==> src/rtl/fpga_cfg_pkg.sv <==
// Shared configuration for the Sobol path-generation pipeline: common widths,
// the dimension count, and the index sequencer's state encoding.
package fpga_cfg_pkg;

    localparam int FP_WIDTH = 32;
    localparam int SOBOL_M  = 50;

    typedef enum logic [1:0] {
        IDLE = 2'd0,
        RUN  = 2'd1,
        FIN  = 2'd2
    } seq_state_t;

    // Width of a dimension counter; a single-dimension run still needs one bit.
    function automatic int dim_w(input int m);
        return (m > 1) ? $clog2(m) : 1;
    endfunction

endpackage

==> src/rtl/sobol_idx_seq.sv <==
// Emits (path index, dimension) pairs for every path owned by this lane,
// dimension innermost, feeding the Sobol stage's idx/dim inputs.
module sobol_idx_seq
    import fpga_cfg_pkg::*;
#(
    parameter int WIDTH     = FP_WIDTH,
    parameter int M         = SOBOL_M,
    parameter int NUM_LANES = 1,
    parameter int LANE_ID   = 0,
    parameter int SKIP_ZERO = 1,
    localparam int DW       = dim_w(M)
) (
    input  logic             clk,
    input  logic             rst,
    input  logic             start,
    input  logic [WIDTH-1:0] cfg_num_paths,
    output logic             busy,
    output logic             done,
    output logic             cfg_err,
    output logic             valid_out,
    input  logic             ready_in,
    output logic [WIDTH-1:0] idx_out,
    output logic [DW-1:0]    dim_out,
    output logic             last_dim_out,
    output logic             last_out,
    output seq_state_t       state_dbg
);

    // Handshake: a pair transfers on every rising edge where valid_out && ready_in;
    // while valid_out is high and ready_in low, every pair output is held.

    seq_state_t       state_q, state_d;
    logic [WIDTH-1:0] n_q;
    logic [WIDTH:0]   g_q;
    logic [WIDTH:0]   g_inc;
    logic [WIDTH:0]   n_ext;
    logic [WIDTH:0]   cfg_ext;
    logic [WIDTH:0]   cfg_sum;
    logic             cfg_ovf;
    logic             cfg_empty;
    logic             first_last;
    logic             fire;
    logic             dim_end;
    logic [DW-1:0]    dim_inc;

    assign n_ext      = {1'b0, n_q};
    assign cfg_ext    = {1'b0, cfg_num_paths};
    assign cfg_sum    = cfg_ext + (WIDTH+1)'(SKIP_ZERO);
    assign cfg_ovf    = cfg_sum[WIDTH];
    assign cfg_empty  = (WIDTH+1)'(LANE_ID) >= cfg_ext;
    assign first_last = (M == 1) && ((WIDTH+1)'(LANE_ID + NUM_LANES) >= cfg_ext);
    assign g_inc      = g_q + (WIDTH+1)'(NUM_LANES);
    assign fire       = valid_out && ready_in;
    assign dim_end    = dim_out == DW'(M - 1);
    assign dim_inc    = dim_out + DW'(1);
    assign state_dbg  = state_q;

    always_comb begin
        state_d = state_q;
        case (state_q)
            IDLE: if (start) state_d = (cfg_ovf || cfg_empty) ? FIN : RUN;
            RUN:  if (fire && last_out) state_d = FIN;
            FIN:  if (done) state_d = IDLE;
            default: state_d = IDLE;
        endcase
    end

    always_ff @(posedge clk) begin
        if (rst) begin
            state_q      <= IDLE;
            n_q          <= '0;
            g_q          <= '0;
            busy         <= 1'b0;
            done         <= 1'b0;
            cfg_err      <= 1'b0;
            valid_out    <= 1'b0;
            idx_out      <= '0;
            dim_out      <= '0;
            last_dim_out <= 1'b0;
            last_out     <= 1'b0;
        end else begin
            state_q <= state_d;
            case (state_q)
                IDLE: begin
                    done <= 1'b0;
                    if (start) begin
                        n_q          <= cfg_num_paths;
                        cfg_err      <= cfg_ovf;
                        busy         <= 1'b1;
                        g_q          <= (WIDTH+1)'(LANE_ID);
                        idx_out      <= WIDTH'(LANE_ID + SKIP_ZERO);
                        dim_out      <= '0;
                        last_dim_out <= (M == 1);
                        last_out     <= first_last;
                        valid_out    <= !(cfg_ovf || cfg_empty);
                    end
                end
                RUN: begin
                    if (fire) begin
                        if (last_out) begin
                            valid_out    <= 1'b0;
                            last_dim_out <= 1'b0;
                            last_out     <= 1'b0;
                            busy         <= 1'b0;
                            done         <= 1'b1;
                        end else if (!dim_end) begin
                            dim_out      <= dim_inc;
                            last_dim_out <= dim_inc == DW'(M - 1);
                            last_out     <= (dim_inc == DW'(M - 1)) && (g_inc >= n_ext);
                        end else begin
                            // Next path of this lane: running adders, no multiply.
                            dim_out      <= '0;
                            g_q          <= g_inc;
                            idx_out      <= idx_out + WIDTH'(NUM_LANES);
                            last_dim_out <= (M == 1);
                            last_out     <= (M == 1) && ((g_inc + (WIDTH+1)'(NUM_LANES)) >= n_ext);
                        end
                    end
                end
                FIN: begin
                    // Entered without pairs: spend one cycle before the done pulse.
                    if (!done) begin
                        done <= 1'b1;
                        busy <= 1'b0;
                    end else begin
                        done <= 1'b0;
                    end
                end
                default: ;
            endcase
        end
    end

endmodule

==> config.mk <==
export PLATFORM = ihp-sg13g2
export DESIGN_NAME = sobol_idx_seq
export DESIGN_NICKNAME = d
export VERILOG_FILES = /design/src/rtl/fpga_cfg_pkg.sv /design/src/rtl/sobol_idx_seq.sv
export SDC_FILE = /design/constraint.sdc
export NUM_CORES = 1
export LEC_CHECK = 0
export BUFFER_PORTS_ARGS = -buffer_cell sg13g2_buf_2
export CAP_MARGIN = 20
export CORE_MARGIN = 24
export CORE_UTILIZATION = 60
export DETAILED_ROUTE_END_ITERATION = 10
export GPL_TIMING_DRIVEN = 0
export MAX_ROUTING_LAYER = Metal4
export PLACE_DENSITY = 0.83
export SYNTH_ARGS = -nofsm -noshare
export SYNTH_HDL_FRONTEND = slang
export SYNTH_SLANG_ARGS = --single-unit
==> constraint.sdc <==
create_clock -name clk -period 2.8 [get_ports clk]
set_clock_uncertainty 0.2 [all_clocks]
set_input_delay 0.14 -clock clk [delete_from_list [all_inputs] [get_ports clk]]
set_output_delay 0.14 -clock clk [all_outputs]
set_load 0.01 [all_outputs]
==> results.toml, run 1 <==
[critical_path]
critPathTopFamily = "buffers and inverters"
crit_path_end_kind = "flop"
r2r_end = "last_out"
timing.critical_path.arrival_ns = 2.69
reg2regPathDepth = 17
worstPathBufferInverterCount = 7
crit_slowest_cell = "nor3_2"
logic_depth_of_the_worst_path_buffers_included = 17
highest_cell_delay_on_the_worst_timing_path_ns = 0.24
crit_path_max_fanout = 8
required_worst_endpoint_ns = 2.77
worstReg2RegStart = "g_q[10]"
r2r_setup_slack_ns = 0.09
timing.critical_path.from_type = "flop"
criticalPathCategory = "flop to flop"
critical_path.cell_chain = "buf_4 > buf_1 > nand4_1 > buf_2 > nor4_2 > buf_8 > buf_2 > nand4_1 > buf_1 > buf_1 > nor3_2 > o21ai_1 > o21ai_1 > a221oi_1 > nand2_1 > o21ai_1 > nor2_1"

[hold_path]
hold-path-endpoint = "n_q[25]"
worst_hold_startpoint = "rst"
min-delay-path-class = "primary input to flop"
hold_path_depth = 4

[finish]
multi_input_area_mm2 = 0.00672
syn2layout_area_growth_pct = 24.8
layout.nets = 1274
post_layout_nonfiller_instances = 1237
num-fill-cells = 964
final_layout_size_suffix_gt1_share_pct = 10.7
area.sequential_mm2 = 0.00544
antenna_cells = 0
final_area_mm2 = 0.0164

[yosys]
unique_masters_post_synth = 33
syn-cell-area_mm2 = 0.0132
ys.warnings.count = 1
synth.yosys.seq_area_share_pct = 41.3
postSynthCellCount = 939
synth_top_area_share_pct = 41.3
synth_area_leaders = "dfrbpq_1 41%, nand2_1 6.9%, o21ai_1 5.7%"
post_synth.cell_area_avg_um2 = 14.0
ys_ff_latch = 111
synth_top_cell_by_area = "dfrbpq_1"

[route]
detail-route-antenna-nets = 0
avgRoutedWirePerCell_um = 25.0
num_vias = 7703
drt_iter0_drc = 557
totalWireLength_mm = 30.9
detail_route.first_pass.iterations = 4
route.detailed.drc = 0
vias_per_cell = 6.23

[sta]
slew-limit-headroom_pct = 83.5
setup_viol_count_final = 0
fanout_violations = 1
worst_pin_slew_ns = 0.414
period_minus_slack_ns = 2.71
timing_hold_violations_final = 0
hold_ws_ns = 0.0639
maxSlewViolCount = 0
achievable-frequency_ghz = 0.369
period_share_pct = 96.8

[clock_network]
clk_tree_root_cell = "buf_8"
clkTransAtPathRegs_ns = 0.03
numCtsBuffers = 17
clock_path_buffers = 2
clk_latency_ns = 0.30
cts.sinks = 111
ctsHtreeMaxLevel = 4
tritoncts = "built"

[grt]
groute.usage.overall_pct = 14.9
grt_pass1_wl_mm = 48.5
grt.overflow.total = 0
grt_antenna_before_repair = 0
first_global_vias = 7456
maximum_number_of_pins_on_one_net_before_global_route_repair = 17

[placed_design]
port_buffers = 80
finalWeightedCongestion = 0.649
detailed_place.area_mm2 = 0.0150
post-dp-hpwl_mm = 23.3
dpl.cell_count = 1175

[floorplan]
io_pins = 82
die_y_um = 196
n_tap_cell = 0
floorplan.initialDensity_pct = 61.9
die_area_mm2 = 0.0384
dieWidth_um = 196
floorplan.rows = 38
core_area_mm2 = 0.0212

[power_and_ir_drop]
p_leak_nw = 396
p_clk_share_pct = 34.3
design_power_total_mw = 3.78
sw_frac_of_total_pct = 16.6
powerDensity_mw_per_mm2 = 230
power.ir.vdd_worst_v = 0.00379
p_seq_share_pct = 58.4
switching_power_mw = 0.629
power_frac_comb_pct = 7.3
internal_power_mw = 3.15

[status]
status = "complete, but fails checks"
violations = "max-fanout violations"

[run]
cap_viol_max_count = 0
==> area by class of cell <==
class                      count  area share (%)
sequential                   111            33.1
multi-input combinational    693            40.9
tie                          111            4.91
inverter                      54            1.79
clock buffer                  17            4.57
buffer                        80            4.27
timing repair buffer         170            10.4
clock inverter                 1          0.0332
==> power groups by stage <==
| stage | Clock (mW) | Sequential, mW | Combinational [mW] |
|---|---|---|---|
| 2_1_floorplan | 0 | 2.22 | 0.145 |
| 3_3_place_gp | 0 | 2.22 | 0.220 |
| 3_5_place_dp | 0 | 2.23 | 0.236 |
| 4_1_cts | 1.32 | 2.21 | 0.268 |
| 5_1_grt | 1.38 | 2.21 | 0.306 |
| 6_report | 1.30 | 2.21 | 0.277 |
==> stage by stage <==
step                setup TNS, ns  worst slack (ns)  util (%)
finish                          0            0.0888      77.3
global route              -0.0350           -0.0350      77.3
CTS                             0            0.0596      77.0
detailed placement        -0.0688           -0.0688      70.7
global placement                0             0.171      69.1
floorplan                       0             0.476         -
==> layer usage <==
metal   vias up  wire length, um  track usage [%]
Metal5        -                0                -
Metal4        0             2950             1.42
Metal3      384            12800             15.7
Metal2     3500            15200             27.2
Metal1     3819                -                -
==> registers in the layout, indices dropped and copies added (netlist names) <==
register	count
idx_out	32
last_dim_out	1
g_q	33
n_q	32
valid_out	1
state_dbg	2
dim_out	6
last_out	1
cfg_err	1
done	1
busy	1
==> worst min-delay path, cell delays in order <==
cell and delay [ns]:
buf_1 0.12, buf_1 0.11, buf_1 0.12, a21oi_1 0.04
==> Yosys cell counts <==
cell type,instances
nand4_1,44
a22oi_1,15
xor2_1,18
nand3b_1,4
buf_1,62
dfrbpq_1,111
nor4_2,5
and3_1,4
or3_1,6
a221oi_1,17
buf_4,5
xnor2_1,31
nand2b_1,16
nor3_1,20
nor2b_2,1
buf_8,4
nor4_1,26
o21ai_1,83
a21oi_1,70
and4_1,12
nor2b_1,10
inv_1,54
mux2_1,2
tiehi,1
nor3_2,1
or4_1,6
or2_1,8
nor2_1,100
and2_1,15
nand3_1,31
buf_2,9
a21o_1,23
nand2_1,125
==> cells by family (layout without fill, tap and decap cells) <==
family,count (synthesis),after routing,synth area share [%]
AND/OR/NAND/NOR,434,434,29.5
AO/OA/AOI/OAI,208,208,15.9
buffers and inverters,134,322,7.55
flip-flops,111,111,41.3
XOR/XNOR,49,49,5.41
multiplexers,2,2,0.276
other,1,111,0.0552
==> cell usage in the layout (no fill, tap or decap), types with 5 or more instances in the layout <==
cell type	synthesis	final
nand2_1	125	125
dfrbpq_1	111	111
tiehi	1	111
buf_1	62	109
nor2_1	100	99
buf_2	9	98
o21ai_1	83	83
a21oi_1	70	70
inv_1	54	55
nand4_1	44	44
dlygate4sd3_1	0	34
nand3_1	31	31
xnor2_1	31	31
nor4_1	26	26
a21o_1	23	23
nor3_1	20	20
xor2_1	18	18
a221oi_1	17	17
nand2b_1	16	16
buf_16	0	16
and2_1	15	15
a22oi_1	15	15
and4_1	12	12
nor2b_1	10	10
or2_1	8	8
or3_1	6	6
or4_1	6	6
buf_4	5	5
buf_8	4	5
nor4_2	5	5
==> repair_timing <==
action / CTS / global route
pin swaps: 3 / 4
gates resized for setup: 1 / 7
endpoints found under the setup margin: 1 / 7
setup buffers: 4 / 6
hold buffers: 34 / 0
endpoints found under the hold margin: 35 / 0
==> worst max path at each step <==
| stage | start | endpoint | slack (ns) |
|---|---|---|---|
| after floorplan | dim_out[4] | idx_out[29] | 0.48 |
| after global placement | g_q[2] | last_out | 0.17 |
| after detailed placement | g_q[2] | last_out | -0.07 |
| after CTS | g_q[2] | last_out | 0.06 |
| after global routing | g_q[10] | last_out | -0.04 |
| final | g_q[10] | last_out | 0.09 |
No activity file was read; power rests on OpenSTA's default activity.
==> inputs of run 2 (changes only) <==
CORE_ASPECT_RATIO = 1.4   (was unset)
==> run 2 against run 1 <==
The run still ends with max-fanout violations unresolved. Largest cell class unchanged. Flip-flop and latch count did not move. Wire length fell by 0.22%. First-iteration DRC count grew 44%. Critical path type unchanged. Global-route usage decreased by 0.13 points. Sequential power hardly changed. Non-clock buffer count grew 3. Clock-buffer cell count unchanged. Die area grew 0.53%. Via count grew 0.58%. Critical path depth is 2 lower. Setup slack better by 0.018 ns.
==> results.toml, run 2 (synthesis gave the netlist of run 1 again) <==
[route]
detail_route.first_pass.iterations = 5
detail_route.wirelength.metal2_mm = 16.1
drt_iter0_drc = 804
vias_per_cell = 6.25
wl_metal4_mm = 2.87
num_vias = 7748
route.detailed.drc = 0
totalWireLength_mm = 30.9
avgRoutedWirePerCell_um = 24.9
wl_metal3_mm = 11.9
detail-route-antenna-nets = 0

[placed_design]
detailed_place.area_mm2 = 0.0150
dpl.cell_count = 1175
finalWeightedCongestion = 0.674
post-dp-hpwl_mm = 23.5
dp_slack_ns = -0.261
port_buffers = 80

[sta]
timing_hold_violations_final = 0
maxSlewViolCount = 0
period_share_pct = 96.2
final.setup.tns_ns = 0
hold_ws_ns = 0.0345
period_minus_slack_ns = 2.69
worst_pin_slew_ns = 0.361
setup_slack_ns = 0.107
setup_viol_count_final = 0
rsz0062_at_grt = "yes"
slew-limit-headroom_pct = 85.6
achievable-frequency_ghz = 0.371
fanout_violations = 1

[critical_path]
reg2regPathDepth = 15
crit_path_max_fanout = 8
timing.critical_path.arrival_ns = 2.67
timing.critical_path.from_type = "flop"
r2r_setup_slack_ns = 0.11
crit_path_end_kind = "flop"
highest_cell_delay_on_the_worst_timing_path_ns = 0.22
criticalPathCategory = "flop to flop"
critical_path.cell_chain = "buf_4 > buf_1 > nand4_1 > nor4_2 > buf_8 > buf_2 > nand4_1 > buf_2 > nor4_2 > nand3_1 > a221oi_1 > buf_2 > nand3_1 > nor4_2 > nor2_1"
required_worst_endpoint_ns = 2.78
crit_slowest_cell = "nand4_1"

[status]
violations = "max-fanout violations"
status = "complete, but fails checks"

[grt]
grt.metal4_usage_pct = 0.959
first_global_vias = 7117
global_route.peak_usage_layer = "Metal2"
grt_pass1_wl_mm = 47.7
grtUsagemetal2_pct = 29.7
grt_metal3_usage_pct = 13.9
groute.usage.overall_pct = 14.8
grt.overflow.total = 0
grt_antenna_before_repair = 0
maximum_number_of_pins_on_one_net_before_global_route_repair = 17

[clock_network]
ctsHtreeMaxLevel = 4
clkTransAtPathRegs_ns = 0.03
clk_tree_root_cell = "buf_8"
clock_path_buffers = 2
cts.sinks = 111
tritoncts = "built"
clk_latency_ns = 0.30
numCtsBuffers = 17

[floorplan]
dieWidth_um = 173
floorplan.initialDensity_pct = 62.0
die_y_um = 223
floorplan.rows = 45
die_area_mm2 = 0.0386
n_tap_cell = 0
io_pins = 82
core_area_mm2 = 0.0212

[power_and_ir_drop]
p_leak_nw = 387
power.ir.vdd_worst_v = 0.00344
design_power_total_mw = 3.79
powerDensity_mw_per_mm2 = 230

[finish]
antenna_cells = 0
layout_commonest_cell = "nand2_1"
post_layout_nonfiller_instances = 1240
final_area_mm2 = 0.0165
largest_registers = "g_q: 33 flops, idx_out: 32 flops, n_q: 32 flops"
largest-register = "g_q"
final_util_pct = 77.7
num-fill-cells = 954
syn2layout_area_growth_pct = 25.4
area.sequential_mm2 = 0.00544
max_ffs_per_register = 33
final_layout_size_suffix_gt1_share_pct = 11.3
multi_input_area_mm2 = 0.00677
layout.nets = 1277
final_cell_mix = "125 x nand2_1, 111 x dfrbpq_1, 111 x tiehi"

[run]
cap_viol_max_count = 0

[hold_path]
hold_path_depth = 3
min-delay-path-class = "primary input to flop"
-- run 2: cell types whose count changed in the layout (fill, tap and decap cells not counted), sizes merged --
cell  before  now
buf      233  236
-- run 2: area by class of cell --
type | instances | area share, %
multi-input cells | 693 | 41.1
plain buffers | 80 | 4.25
inverters | 54 | 1.78
repair buffers | 173 | 10.5
flip-flops and latches | 111 | 33.0
clock inverters | 1 | 0.0330
tie cells | 111 | 4.88
clock buffers | 17 | 4.54
-- run 2: worst paths after layout --
path | to | startpoint
min | n_q[10] | rst
min reg2reg | n_q[11] | n_q[11]
max reg2reg | last_out | g_q[10]
max | last_out | g_q[10]
-- run 2: worst max-delay path: cells and delay by family (launching register included) --
kind                   cells  cell delay, ns
buffers and inverters      6            0.73
AND/OR/NAND/NOR            8            1.29
flip-flops                 1            0.17
AO/OA/AOI/OAI              1            0.19
-- run 2: timing repair --
item,4_1_cts,5_1_grt
gates resized for setup,3,11
pin swaps,5,10
cloned,0,0
endpoints found under the setup margin,1,6
setup buffers,4,9
hold buffers,34,0
hold endpoints to repair,35,0
-- run 2: layer usage --
layer   vias up  part of all wire, %
Metal5        -                    0
Metal4        0                  9.3
Metal3      424                   39
Metal2     3495                   52
Metal1     3829                    -
-- run 2: where the power goes --
part,internal (mW),switching [mW]
combinational,0.108,0.171
clock,0.856,0.453
sequential,2.19,0.0188
==> inputs of run 3 (changes only) <==
CELL_PAD_IN_SITES_DETAIL_PLACEMENT = 1   (was unset)
CELL_PAD_IN_SITES_GLOBAL_PLACEMENT = 2   (was unset)
CORE_UTILIZATION = 35   (was 60)
PLACE_DENSITY = unset   (was 0.83)
PLACE_DENSITY_LB_ADDON = 0.1   (was unset)
clock period = 2.2 ns   (was 2.8 ns; I/O delays follow)
==> run 3 against run 2 <==
The run ends with max-fanout violations, negative setup slack unresolved. Clock-buffer cell count grew 14. Via count is the same. Utilization shrank 31 points. Setup slack lost 0.34 ns. Combinational power grew 37%. Sequential power grew 27%. Sequential share of layout area shrank 1.8 points. Register-to-register slack lost 0.34 ns. Non-clock buffer count grew 58. Largest power group unchanged.
==> results.toml, run 3 (synthesis gave the netlist of run 1 again) <==
[route]
vias_per_cell = 5.91
num_vias = 7748
totalWireLength_mm = 37.7
drt_iter0_drc = 514
detail-route-antenna-nets = 0
wl_metal4_mm = 1.68
avgRoutedWirePerCell_um = 28.7
route.detailed.drc = 0
detail_route.first_pass.iterations = 5
wl_metal3_mm = 14.2
detail_route.wirelength.metal2_mm = 21.8

[clock_network]
numCtsBuffers = 17
clock_path_buffers = 2
clk_tree_root_cell = "buf_8"
clkTransAtPathRegs_ns = 0.03
ctsHtreeMaxLevel = 4
cts.sinks = 111
tritoncts = "built"
clk_latency_ns = 0.31

[critical_path]
critPathMostFrequentCell = "nor4_2"
timing.critical_path.from_type = "flop"
crit_path_end_kind = "flop"
r2r_setup_slack_ns = -0.24
worstPathBufferInverterCount = 6
crit_path_max_fanout = 4
timing.critical_path.arrival_ns = 2.42
highest_cell_delay_on_the_worst_timing_path_ns = 0.25
required_worst_endpoint_ns = 2.18
critPathTopFamily = "simple AND/OR/NAND/NOR gates"
critical_path.cell_chain = "buf_16 > nand4_1 > buf_2 > nor4_2 > buf_8 > buf_16 > nand4_1 > buf_2 > buf_8 > o21ai_1 > a221oi_1 > nand2b_1 > or4_1 > nor4_2 > nor4_2 > nor2_2"
crit_slowest_cell = "or4_1"
criticalPathCategory = "flop to flop"

[placed_design]
port_buffers = 80
dpl.cell_count = 1175
post-dp-hpwl_mm = 28.9
finalWeightedCongestion = 0.644

[floorplan]
die_area_mm2 = 0.0588
die_y_um = 277
floorplan.initialDensity_pct = 35.4
dieWidth_um = 212
core_area_mm2 = 0.0371
floorplan.rows = 60
io_pins = 82
n_tap_cell = 0

[sta]
period_minus_slack_ns = 2.44
fanout_violations = 1
achievable-frequency_ghz = 0.410
hold_ws_ns = 0.0334
worst_pin_slew_ns = 0.435
period_share_pct = 111
slew-limit-headroom_pct = 82.6
timing_hold_violations_final = 0
rsz0062_at_grt = "yes"
setup_slack_ns = -0.238
maxSlewViolCount = 0
setup_viol_count_final = 6

[finish]
num-fill-cells = 2708
post_layout_nonfiller_instances = 1312
area.sequential_mm2 = 0.00546
antenna_cells = 0
layout_commonest_cell = "buf_1"
largest-register = "g_q"
final_cell_mix = "152 x buf_1, 123 x nand2_1, 111 x buf_2, 111 x tiehi, 99 x dfrbpq_1"
largest_registers = "g_q: 33 flops, idx_out: 32 flops, n_q: 32 flops"
max_ffs_per_register = 33
final_layout_size_suffix_gt1_share_pct = 15.0
syn2layout_area_growth_pct = 33.0
multi_input_area_mm2 = 0.00685
layout.nets = 1335

[power_and_ir_drop]
powerDensity_mw_per_mm2 = 287
p_leak_nw = 1190
design_power_total_mw = 5.01
power.ir.vdd_worst_v = 0.00516

[grt]
maximum_number_of_pins_on_one_net_before_global_route_repair = 17
grt_antenna_before_repair = 0
groute.usage.overall_pct = 11.9
grt.overflow.total = 0
first_global_vias = 7970
grt_pass1_wl_mm = 57.0

[run]
cap_viol_max_count = 0

[status]
violations = "max-fanout violations, negative setup slack"
status = "complete, but fails checks"

[hold_path]
min-delay-path-class = "primary input to flop"
[run 3: final cells by class]
type	count	share of cell area, %
Buffer	69	3.46
Clock buffer	31	4.86
Clock inverter	1	0.0311
Inverter	54	1.68
Multi-Input combinational cell	693	39.1
Sequential cell	111	31.2
Tie cell	111	4.60
Timing Repair Buffer	242	15.0
[run 3: power by group]
group	internal, mW	total (mW)	switching, mW
registers	2.78	2.81	0.0250
logic	0.151	0.382	0.230
clock network	1.16	1.82	0.659
total	4.10	5.01	0.914
[run 3: final timing paths]
path / startpoint / to / cells past startpoint
worst max-delay path: g_q[2] / last_out / 16
worst min-delay path: rst / idx_out[14] / 4
worst max register to register: g_q[2] / last_out / 16
worst min register to register: n_q[29] / n_q[29] / 2
[run 3: worst min-delay path, stage by stage]
cell	delay [ns]
buf_1	0.12
nand2b_1	0.12
buf_1	0.11
nor2_1	0.05
[run 3: layer usage]
layer	track usage (%)	share of wire, %
Metal2	23.9	58
Metal3	11.4	38
Metal4	0.528	4.5
Metal5	-	0
[run 3: what timing repair did]
action | in CTS | in global routing
gates cloned | 0 | 0
pin swaps | 38 | 34
setup buffers | 56 | 25
hold endpoints to repair | 37 | 0
endpoints found under the setup margin | 43 | 44
hold buffers | 37 | 0
resized for setup | 76 | 33
[run 3: metrics by stage]
step | worst slack (ns) | TNS, ns | area, um^2 | utilization, %
after floorplan | 0.0174 | 0 | 14000 | -
after global placement | -0.588 | -6.60 | 14700 | 39.6
after detailed placement | -0.947 | -10.82 | 15000 | 40.5
after CTS | -0.228 | -0.512 | 17100 | 46.1
after global routing | -0.399 | -1.84 | 17500 | 47.1
final | -0.238 | -0.402 | 17500 | 47.1
